<file path="src/rtl/lcd_frame_scheduler.sv">
// Double-buffered frame RAM bank control and LCD driver refresh sequencing.
// Refreshes come from a free-running tick or a commit; a commit swaps the displayed bank before its refresh.
module lcd_frame_scheduler #(
    parameter int REFRESH_CYCLES = 1000000,
    parameter int START_HOLD     = 4,
    parameter int TIMEOUT        = 4096
) (
    input  logic       clk,
    input  logic       rstn,
    input  logic       commit_i,
    input  logic       wr_en_i,
    input  logic [9:0] wr_addr_i,
    input  logic [7:0] wr_data_i,
    output logic       b0_we_o,
    output logic       b1_we_o,
    output logic [9:0] wr_addr_o,
    output logic [7:0] wr_data_o,
    input  logic [9:0] drv_addr_i,
    input  logic [7:0] b0_rdata_i,
    input  logic [7:0] b1_rdata_i,
    output logic [7:0] drv_data_o,
    output logic       start_o,
    output logic       front_sel_o,
    output logic       busy_o,
    output logic       overrun_o,
    output logic       timeout_o
);

    localparam int TICK_W  = (REFRESH_CYCLES > 1) ? $clog2(REFRESH_CYCLES) : 1;
    localparam int CNT_MAX = (TIMEOUT > START_HOLD) ? TIMEOUT : START_HOLD;
    localparam int CNT_W   = $clog2(CNT_MAX + 1);

    localparam logic [TICK_W-1:0] TICK_LAST = TICK_W'(REFRESH_CYCLES - 1);
    localparam logic [CNT_W-1:0]  HOLD_LAST = CNT_W'(START_HOLD - 1);
    localparam logic [CNT_W-1:0]  RUN_LAST  = CNT_W'(TIMEOUT - 1);

    typedef enum logic [1:0] {
        ST_IDLE,
        ST_SWAP,
        ST_START,
        ST_RUN
    } state_t;

    state_t              r_state;
    logic [TICK_W-1:0]   r_tick;
    logic [CNT_W-1:0]    r_cnt;
    logic [9:0]          r_prev_addr;
    logic                r_refresh_req;
    logic                r_commit_pend;
    logic                r_start;
    logic                r_front_sel;
    logic                r_busy;
    logic                r_overrun;
    logic                r_timeout;

    logic                w_tick_last;
    logic                w_refresh;
    logic                w_done;
    logic                w_in_swap;
    logic                w_idle_to_start;

    // A tick landing in the same cycle IDLE is checked starts the refresh at once.
    assign w_tick_last     = (r_tick == TICK_LAST);
    assign w_refresh       = r_refresh_req | w_tick_last;
    assign w_done          = (r_prev_addr == 10'h3FF) && (drv_addr_i == 10'h000);
    assign w_in_swap       = (r_state == ST_SWAP);
    assign w_idle_to_start = (r_state == ST_IDLE) && !r_commit_pend && w_refresh;

    // Writes follow the registered bank select, so a write during SWAP lands in the old back bank.
    assign b0_we_o     = wr_en_i & r_front_sel;
    assign b1_we_o     = wr_en_i & ~r_front_sel;
    assign wr_addr_o   = wr_addr_i;
    assign wr_data_o   = wr_data_i;
    assign drv_data_o  = r_front_sel ? b1_rdata_i : b0_rdata_i;

    assign start_o     = r_start;
    assign front_sel_o = r_front_sel;
    assign busy_o      = r_busy;
    assign overrun_o   = r_overrun;
    assign timeout_o   = r_timeout;

    // NOTE: all state below uses non-blocking assignments so every register samples pre-edge values.
    always_ff @(posedge clk or negedge rstn) begin
        if (!rstn) begin
            r_tick      <= '0;
            r_prev_addr <= '0;
        end else begin
            r_tick      <= w_tick_last ? '0 : r_tick + 1'b1;
            r_prev_addr <= drv_addr_i;
        end
    end

    always_ff @(posedge clk or negedge rstn) begin
        if (!rstn) begin
            r_refresh_req <= 1'b0;
            r_commit_pend <= 1'b0;
            r_overrun     <= 1'b0;
        end else begin
            if (w_in_swap || w_idle_to_start) begin
                r_refresh_req <= 1'b0;
            end else if (w_tick_last) begin
                r_refresh_req <= 1'b1;
            end
            r_commit_pend <= commit_i | (r_commit_pend & ~w_in_swap);
            if (commit_i && r_commit_pend && !w_in_swap) begin
                r_overrun <= 1'b1;
            end
        end
    end

    always_ff @(posedge clk or negedge rstn) begin
        if (!rstn) begin
            r_state     <= ST_IDLE;
            r_cnt       <= '0;
            r_start     <= 1'b0;
            r_front_sel <= 1'b0;
            r_busy      <= 1'b0;
            r_timeout   <= 1'b0;
        end else begin
            case (r_state)
                ST_IDLE: begin
                    if (r_commit_pend) begin
                        r_state <= ST_SWAP;
                        r_busy  <= 1'b1;
                    end else if (w_refresh) begin
                        r_state <= ST_START;
                        r_busy  <= 1'b1;
                        r_start <= 1'b1;
                        r_cnt   <= '0;
                    end
                end
                ST_SWAP: begin
                    r_front_sel <= ~r_front_sel;
                    r_state     <= ST_START;
                    r_start     <= 1'b1;
                    r_cnt       <= '0;
                end
                ST_START: begin
                    if (r_cnt == HOLD_LAST) begin
                        r_start <= 1'b0;
                        r_state <= ST_RUN;
                        r_cnt   <= '0;
                    end else begin
                        r_cnt <= r_cnt + 1'b1;
                    end
                end
                ST_RUN: begin
                    if (w_done) begin
                        r_state <= ST_IDLE;
                        r_busy  <= 1'b0;
                        r_cnt   <= '0;
                    end else if (r_cnt == RUN_LAST) begin
                        r_state   <= ST_IDLE;
                        r_busy    <= 1'b0;
                        r_cnt     <= '0;
                        r_timeout <= 1'b1;
                    end else begin
                        r_cnt <= r_cnt + 1'b1;
                    end
                end
                default: begin
                    r_state <= ST_IDLE;
                    r_busy  <= 1'b0;
                    r_start <= 1'b0;
                    r_cnt   <= '0;
                end
            endcase
        end
    end

endmodule

</file>
<file path="config.mk">
export PLATFORM = asap7
export DESIGN_NAME = lcd_frame_scheduler
export DESIGN_NICKNAME = d
export VERILOG_FILES = /design/src/rtl/lcd_frame_scheduler.sv
export SDC_FILE = /design/constraint.sdc
export NUM_CORES = 1
export LEC_CHECK = 0
export ABC_CLOCK_PERIOD_IN_PS = 500
export BUFFER_PORTS_ARGS = -buffer_cell BUFx2_ASAP7_75t_R
export CAP_MARGIN = 20
export CELL_PAD_IN_SITES_DETAIL_PLACEMENT = 2
export CELL_PAD_IN_SITES_GLOBAL_PLACEMENT = 2
export CORE_UTILIZATION = 33
export CORNER = TC
export DETAILED_ROUTE_END_ITERATION = 8
export PLACE_DENSITY = 0.84
export SLEW_MARGIN = 25
export SYNTH_ARGS = -nofsm -noshare
export SYNTH_HDL_FRONTEND = slang
export SYNTH_SLANG_ARGS = --single-unit
</file>
<file path="constraint.sdc">
# times in ps, capacitances in fF
create_clock -name clk -period 500 [get_ports clk]
set_input_delay 25 -clock clk [delete_from_list [all_inputs] [get_ports clk]]
set_output_delay 25 -clock clk [all_outputs]
set_load 0.5 [all_outputs]
</file>
==> summary by stage, run 1 <==
Outcome
The flow ran to the end, and the final reports show no timing, DRC or antenna violations.

Routing
The number of iterations in the first detailed-routing pass is 3. In this run the remaining antenna-violating nets after routing total 0. For this run, design rule violations remaining after detail routing come to 0. For this block, the initial DRC count from the detailed router was 62. After detailed routing, the number of vias per cell comes to approximately 6.

The final layout contains routed wiring with a total length of 852 um. Dividing the detail-routed wire length by the instance count gives around 1.9 um. For this block, the via count after detailed routing is 2798.

Setup path
The critical-path cell with the highest stage delay is AO32x1. The largest single stage delay on the critical path is 84 ps. The classification of the worst setup path is reg -> reg. The sort of element at the end of the critical path is a flip-flop. The worst setup path is launched from a flip-flop. The data required time of the worst path is 557 ps. The critical path arrival is 490 ps. The setup slack of the most critical reg-to-reg path is ~68 ps. The endpoint identified for the worst register-to-register timing path is r_cnt[4]$_DFFE_PN0P_. The length in cells of the worst reg-to-reg path is 6. The critical path goes through OR5x1, OR4x1, OR4x1, AO32x1, AND5x1, AO21x2. In this run the critical register-to-register path is launched from r_cnt[0]$_DFFE_PN0P_. The most repeated library cell on the critical path is OR4x1. Along the worst path, the maximum fanout reaches 22.

Finish
In the final layout, the share of cells above drive strength 1 is between 30% and 40%. The total of fill cells in the finished design is between 700 and 800. The repair_antennas step left the layout with diodes totalling 0.

The top cell types in the final layout, fill and taps aside, are 78 x BUFx2, 52 x DFFASRHQNx1, 52 x TIEHIx1. The finished layout cell area is 48.6 um^2. The library cell used most frequently in the layout, excluding fill and tap cells, is BUFx2.

The number of standard cells in the final layout excluding fillers is roughly 460. The growth of design area from synthesis to finish is 25.0%. The final layout contains between 400 and 500 nets. At the end of the flow the core is filled with cells to 42.7%.

Synthesis
The share of the synthesized area in the top cell type is about half. Sequential elements use about half of the synthesized area. The register bit count reported by yosys is 52. Of all cell types, the one taking the most synthesized area is DFFASRHQNx1.

The synthesized netlist devotes 0% of its cell area to adder and majority cells. The warning count from the yosys run is 1. By area the synthesized netlist is led by DFFASRHQNx1 51%, AO21x1 5.4%, BUFx2 4.1%. The post-synthesis area per instance is roughly 0.15 um^2. The number of instances in the synthesized netlist is roughly 260.

The post-synthesis share of cell area spent on and, or, nand and nor gates is 21.1%. The cell area after technology mapping is around 39 um^2. The synthesized-area fraction occupied by xor and xnor cells is 5.78%. After synthesis, the largest family of logic cells by area is simple AND/OR/NAND/NOR gates. The synthesized netlist devotes 14.1% of its cell area to compound gates. The count of distinct cell types in the synthesized netlist is 27.

Timing
The final clock period utilization by the worst path is 86.5%. Headroom to the max-slew limit came out at between 50 and 60%. Summed over all failing endpoints, the final setup total negative slack is 0 ps. The total count of max-transition violations in the final report is 0. The routed design could run at a clock period as short as 432 ps. At the pin with the least slew margin, the transition time is roughly 150 ps. The hold slack is between 1.5 and 2 ps. The final count of hold timing violations is 0. Setup repair after global routing left no endpoint under its margin. The worst clock skew is between 4 and 5 ps.

The maximum frequency from static timing analysis is between 2 and 2.5 GHz. The number of setup violations in the final report is 0.

Pwr
The worst-case IR drop observed on VDD is 3170 uV. Power spread over the standard cell area amounts to between 7000 and 8000 mW/mm^2. The leakage power is ~34 nW.

Worst hold path
The worst min-delay path endpoint is overrun_o$_DFFE_PN0P_. The min-delay analysis places its worst path in the category in -> reg. The hold path startpoint is commit_i. The number of instances on the worst hold path is 3.

Clock network
After clock tree synthesis, the clock-pin slew on the worst setup and hold paths is between 20 and 30 ps. The clock insertion delay at the later pin of the skew report is 59 ps. The H-tree generated during clock tree synthesis spans 2 levels. The post-CTS setup buffer count is 0. TritonCTS built the clock tree.

The number of buffers created by CTS is 5. The buffer cell driving the clock tree root is BUFx4. The clock passes through at most 2 buffers. The post-cts resize count is 0. Counting every sink on the clock net gives 52.

Global routing
The total grt overflow is 0. In the global route stage, overall resource usage came out at 6.38%. The first-pass GRT wire length is 1380 um.

The number of global-route vias before repair came to 2796. Entering global routing, the biggest net connects 53 pins.

Placed design
The number of cells in the design after placement is 412. Input and output buffers added on the ports amount to between 40 and 50. Once placement finished, the instance area stood at between 40 and 50 um^2. The wire-length estimate of the detail-placed layout is ~580 um.

At the end of routability-driven placement, the weighted congestion stood at a little over 0.5.

Floorplanning
The overall die area is 165 um^2. Measured along the x axis, the die boundary spans about 13 um. The I/O pin count is between 80 and 90.

Once the floorplan was initialized, standard cells occupied ~34% of the core. The floorplan has 39 rows. The area of the core is between 100 and 150 um^2. The height of the chip is ~13 um.

Run
Across the run, the number of max-cap violations was 0.
## power by group
part / switching (W) / leakage, nW / internal (W) / total, W
logic: 0.0000754 / 24.5 / 0.0000804 / 0.000156
clock network: 0.0000389 / 1.15 / 0.0000324 / 0.0000713
registers: 0.0000195 / 8.35 / 0.000104 / 0.000124
## critical path, delay by kind of cell (launching register included)
family	cells	cell delay [ps]
AND/OR/NAND/NOR	4	238
AO/OA/AOI/OAI	2	109
flip-flops	1	77
## stage by stage
| step | worst slack (ps) | power [W] |
|---|---|---|
| 3_3_place_gp | 80.7 | 0.000273 |
| 6_report | 67.7 | 0.000351 |
| 4_1_cts | 67.6 | 0.000352 |
| 5_1_grt | 54.8 | 0.000368 |
| 3_5_place_dp | 70.0 | 0.000277 |
| 2_1_floorplan | 120 | 0.000254 |
## state kept, by name (all words and copies together), names as in the netlist
| name | count |
|---|---|
| busy_o | 1 |
| front_sel_o | 1 |
| overrun_o | 1 |
| r_cnt | 13 |
| r_commit_pend | 1 |
| r_prev_addr | 10 |
| r_refresh_req | 1 |
| r_state | 2 |
| r_tick | 20 |
| start_o | 1 |
| timeout_o | 1 |
## metal layers
metal,GRT usage (%),routed length (um),vias up
M1,-,-,1054
M2,13.9,326,1571
M3,13.4,435,117
M4,1.86,53,52
M5,1.85,37,4
M6,0.0381,0,0
M7,0,0,-
## worst max path at each step
stage	start	end	slack, ps
6_report	r_cnt[0]$_DFFE_PN0P_	r_cnt[4]$_DFFE_PN0P_	68
3_5_place_dp	r_cnt[0]$_DFFE_PN0P_	r_cnt[4]$_DFFE_PN0P_	70
5_1_grt	r_cnt[0]$_DFFE_PN0P_	r_cnt[4]$_DFFE_PN0P_	55
2_1_floorplan	r_cnt[0]$_DFFE_PN0P_	start_o$_DFFE_PN0P_	120
4_1_cts	r_cnt[0]$_DFFE_PN0P_	r_cnt[4]$_DFFE_PN0P_	68
3_3_place_gp	r_cnt[0]$_DFFE_PN0P_	r_cnt[4]$_DFFE_PN0P_	81
## synth_stat cells (all sizes together)
cell type and instances:
AND2 18, AND3 15, AND4 5, AND5 2
AO21 33, AO22 1, AO221 1, AO32 3
AOI21 2, AOI22 2, AOI221 1, BUF 24
DFFASRHQN 52, INV 30, NAND2 6, NOR2 3
OA21 5, OAI21 5, OR2 10, OR3 15
OR4 12, OR5 3, TIEHI 1, XNOR2 4
XOR2 10
## cell families after synthesis
logic type	Yosys count
other cells	1
xor+xnor	14
compound gates	53
buf+inv	54
simple gates	89
flops	52
## timing repair
action                                  in CTS  in global routing
hold buffers                                31                  3
endpoints found under the setup margin       0                  0
endpoints found under the hold margin       12                 13
## layout make-up
type	count	area (um^2)	area share, %
flip-flops and latches	52	19.7	40.6
well taps	78	2.27	4.68
clock inverters	1	0.0729	0.150
inverters	30	1.31	2.70
tie cells	52	2.27	4.68
repair buffers	80	6.18	12.7
multi-input cells	156	15.9	32.7
clock buffers	7	0.860	1.77
No activity file was read; power rests on OpenSTA's default activity.
==> inputs of run 2 (changes only) <==
--- a/config.mk
+++ b/config.mk
@@ -5,6 +5,7 @@
 export SDC_FILE = /design/constraint.sdc
 export NUM_CORES = 1
 export LEC_CHECK = 0
+export ABC_AREA = 1
 export ABC_CLOCK_PERIOD_IN_PS = 500
 export BUFFER_PORTS_ARGS = -buffer_cell BUFx2_ASAP7_75t_R
 export CAP_MARGIN = 20
@@ -13,7 +14,7 @@
 export CORE_UTILIZATION = 33
 export CORNER = TC
 export DETAILED_ROUTE_END_ITERATION = 8
-export PLACE_DENSITY = 0.84
+export PLACE_DENSITY = 0.83
 export SLEW_MARGIN = 25
 export SYNTH_ARGS = -nofsm -noshare
 export SYNTH_HDL_FRONTEND = slang
==> summary by stage, run 2 <==
Outcome
The run finished with clean final reports.

Routing
The M2 routed wirelength after detailed routing came to 386 um (+18%). The final antenna-violating net count was 0 (unchanged). The remaining routing DRC violations is 0 (unchanged).

The sum of M3 wire segment lengths after detailed routing came to 581 um (+34%). The length of routed M4 wiring is 36 um (-32%). The total via count in the routed design came to 3254 (+16%). The number of DRC violations after detailed-routing iteration 0 is 65 (+4.8%). The final wirelength is 1060 um (+24%). The average routed wire per standard cell is 1.86 um (-0.24%).

The number of iterations in the first detailed-routing pass was 4 (+1). The number of vias per cell is 5.75 (-6.3%).

Synthesis
By count the netlist is led by 71 x NAND2x1, 52 x DFFASRHQNx1, 49 x INVx1. The number of instances in the synthesized netlist is 361 (+37%). The count of distinct cell types in the synthesized netlist is 29 (+7.4%).

The warning count from the yosys run is 1 (unchanged). The cell with the most instances after synthesis is NAND2x1. The fraction of synthesis flops using an asynchronous set or reset pin is 100% (unchanged). The register bit count reported by yosys was 52 (unchanged).

In the synthesized netlist the dominant register cell turns out to be DFFASRHQNx1. The share of the synthesized area in the top cell type is 41.2% (-9.6 points). The cell area after technology mapping is 47.9 um^2 (+23%). The cell type with the largest total area after synthesis is DFFASRHQNx1. The sequential area share after synthesis is 41.2% (-9.6 points). Ranked by total cell area, the synthesized netlist is headed by DFFASRHQNx1 41%, NAND2x1 13%, NOR2x1 8.4%.

The post-synthesis area per instance is 0.133 um^2 (-10%).

Timing
The setup total negative slack is 0 ps (unchanged). The worst max-slew margin expressed relative to the limit is 53.8% (-0.61 points). The worst-case setup margin in the final layout is 166 ps (+98.0 ps). The total count of max-transition violations in the final report is 0 (unchanged). The worst-margin pin slew is 148 ps (+1.94 ps). The number of setup violations in the final report is 0 (unchanged). The worst clock skew was 5.03 ps (+0.403 ps). Setup repair after global routing left no endpoint under its margin. The maximum frequency from static timing analysis is 2.99 GHz (+29%). The final count of hold timing violations is 0 (unchanged). The minimum clock period was 334 ps (-98.0 ps). The final clock period utilization by the worst path came to 66.9% (-20 points).

Clock network
The TritonCTS clock tree is done. The cts-stage hold buffer count is 35 (+13%). The clock input transition at the sequential cells of the worst setup and hold paths is 33 ps (+3 ps). The number of sinks handled by clock tree synthesis is 52 (unchanged). The count of H-tree levels built during CTS came to 2 (unchanged). The clock insertion delay at the later pin of the skew report is 63 ps (+3 ps).

The post-cts resize count came to 0 (unchanged). The post-CTS setup buffer count is 0 (unchanged). The buffer cell driving the clock tree root is BUFx4. The number of buffers created by CTS is 5 (unchanged). The maximum buffer depth of the clock tree was 2 (unchanged).

Setup path
The classification of the worst setup path is reg -> reg. The critical path goes through AND2x2, NAND3x1, INVx1, NAND2x1, OAI21x1, OAI21x1, NAND2x1, NAND2x2. The sort of element at the end of the critical path is a flip-flop. The startpoint type of the worst setup path is a flip-flop. The data required time of the worst path is 544 ps (-13 ps).

The critical path buffer and inverter count is 1 (+1). The critical path arrival is 379 ps (-111 ps). Grouping stages by cell kind, the critical path spends the most delay in simple AND/OR/NAND/NOR gates. On the critical path, the stage with the largest delay is an instance of DFFASRHQNx1. The delay of the slowest cell on the worst path is 81 ps (-3 ps). The largest fanout of any net on the critical path came to 13 (-41%).

Worst hold path
The path class of the tightest hold or removal check is in -> async.

Placed design
The final weighted congestion in routability-driven placement was 0.527 (+3.8%). The instance area after placement is 54.5 um^2 (+22%). The half-perimeter wire length of the detailed placement result is 741 um (+28%). The count of buffers from port buffering came to 44 (unchanged).

The pre-CTS setup slack is 166 ps (+96.3 ps).

Finish
The leading cell type in the layout, fill and taps excluded is BUFx2. The library cells used most frequently in the layout, excluding fill and tap cells, are 79 x BUFx2, 71 x NAND2x1, 52 x DFFASRHQNx1, 52 x TIEHIx1, 49 x INVx1. The finished layout cell area is 58.0 um^2 (+19%). Ranked by flip-flop count, first place goes to r_tick. The area growth from synthesis to layout is 21.0%.

The largest registers in the layout are r_tick: 20 flops, r_cnt: 13 flops, r_prev_addr: 10 flops. The total inserted antenna cells came to 0 (unchanged). The number of flip-flops under the largest register name is 20 (unchanged).

The net count of the finished layout is 525 (+24%). The total of fill cells in the finished design is 884 (+21%). The share of layout cells above drive strength 1 came to 30.1% (-8.0 points).

Floorplanning
The total number of placement rows came to 44 (+13%). The area of the core is 142 um^2 (+25%). The height of the chip is 14.0 um (+9.3%). The chip width came to 14.0 um (+9.3%). The I/O pin count is 81 (unchanged). The overall die area was 197 um^2 (+19%). The starting density of the core is 33.6% (-0.54 points).

Pwr
The leakage power came to 40.8 nW (+20%). The highest ir drop seen on vdd was 1550 uV (-51%). The power density over cell area is 5790 mW/mm^2 (-20%).

Global routing
The pin count of the biggest net entering global routing is 24 (-55%). The total grt overflow was 0 (unchanged). The number of global-route vias before repair is 3405 (+22%). The first-pass GRT wire length is 1700 um (+23%). The global routing usage summed across all routing layers is 6.84% (+0.46 points).

Run
The max-cap check violation count is 0 (unchanged).
[run 2: cell types whose count changed after synthesis, sizes merged, moves of 6 or more]
| cell | delta |
|---|---|
| NOR2 | +46 |
| OR2 | -8 |
| NAND3 | +6 |
| INV | +21 |
| OR3 | -13 |
| OR4 | -8 |
| AO21 | -17 |
| AOI21 | +6 |
| NAND2 | +71 |
[run 2: through the flow]
step | power [W] | std cells | hold WS, ps | utilization, %
3_3_place_gp | 0.000256 | 521 | 32.0 | 37.9
4_1_cts | 0.000337 | 566 | 4.52 | 40.7
6_report | 0.000336 | 566 | 4.20 | 40.7
5_1_grt | 0.000350 | 566 | 5.26 | 40.7
2_1_floorplan | 0.000239 | 412 | 3.84 | -
3_5_place_dp | 0.000258 | 523 | 32.1 | 38.2
[run 2: final timing paths]
kind                                       from                  endpoint  slack, ps  depth (start not counted)
max                        r_tick[12]$_DFF_PN0_      r_cnt[3]$_DFFE_PN0P_        166                          8
min                                        rstn      r_cnt[5]$_DFFE_PN0P_          4                          4
max reg2reg                r_tick[12]$_DFF_PN0_      r_cnt[3]$_DFFE_PN0P_        166                          8
min reg2reg                 r_tick[0]$_DFF_PN0_       r_tick[0]$_DFF_PN0_         58                          0
max in group asynchronous                  rstn  r_prev_addr[4]$_DFF_PN0_        446                          5
min in group clk                  drv_addr_i[6]  r_prev_addr[6]$_DFF_PN0_         13                          4
[run 2: tightest hold or removal path: stages]
cell and delay, ps:
BUFx2 13, BUFx2 16, BUFx2 18, BUFx12 27
[run 2: layer usage]
metal / up-vias / share of wire, % / global-route usage, %
M7: - / 0 / 0
M6: 0 / 0 / 0.0991
M5: 6 / 4.7 / 2.60
M4: 65 / 3.4 / 1.54
M3: 103 / 55 / 15.6
M2: 1812 / 37 / 13.2
M1: 1268 / - / -
[run 2: logic make-up (layout without fill, tap and decap cells)]
logic type	Yosys count	after routing	synth area share, %
and+or+nand+nor	178	178	35.8
buffers and inverters	74	140	8.86
other	1	52	0.0913
DFF	52	52	41.2
xor gates and xnor gates	13	13	4.35
AOI/OAI and AO/OA	43	43	9.77
[run 2: cell type report]
cell class	instances	area, um^2	area share [%]
Multi-Input combinational cell	234	23.9	41.2
Sequential cell	52	19.7	34.0
Timing Repair Buffer	81	6.31	10.9
Tap cell	88	2.57	4.43
Tie cell	52	2.27	3.92
Inverter	51	2.26	3.90
Clock buffer	6	0.714	1.23
Clock inverter	2	0.219	0.377
[run 2: where the power goes]
part / leakage, nW / switching (W) / internal (W)
Combinational: 31.3 / 0.0000836 / 0.0000621
Clock: 1.19 / 0.0000457 / 0.0000294
Sequential: 8.28 / 0.0000160 / 0.0000987
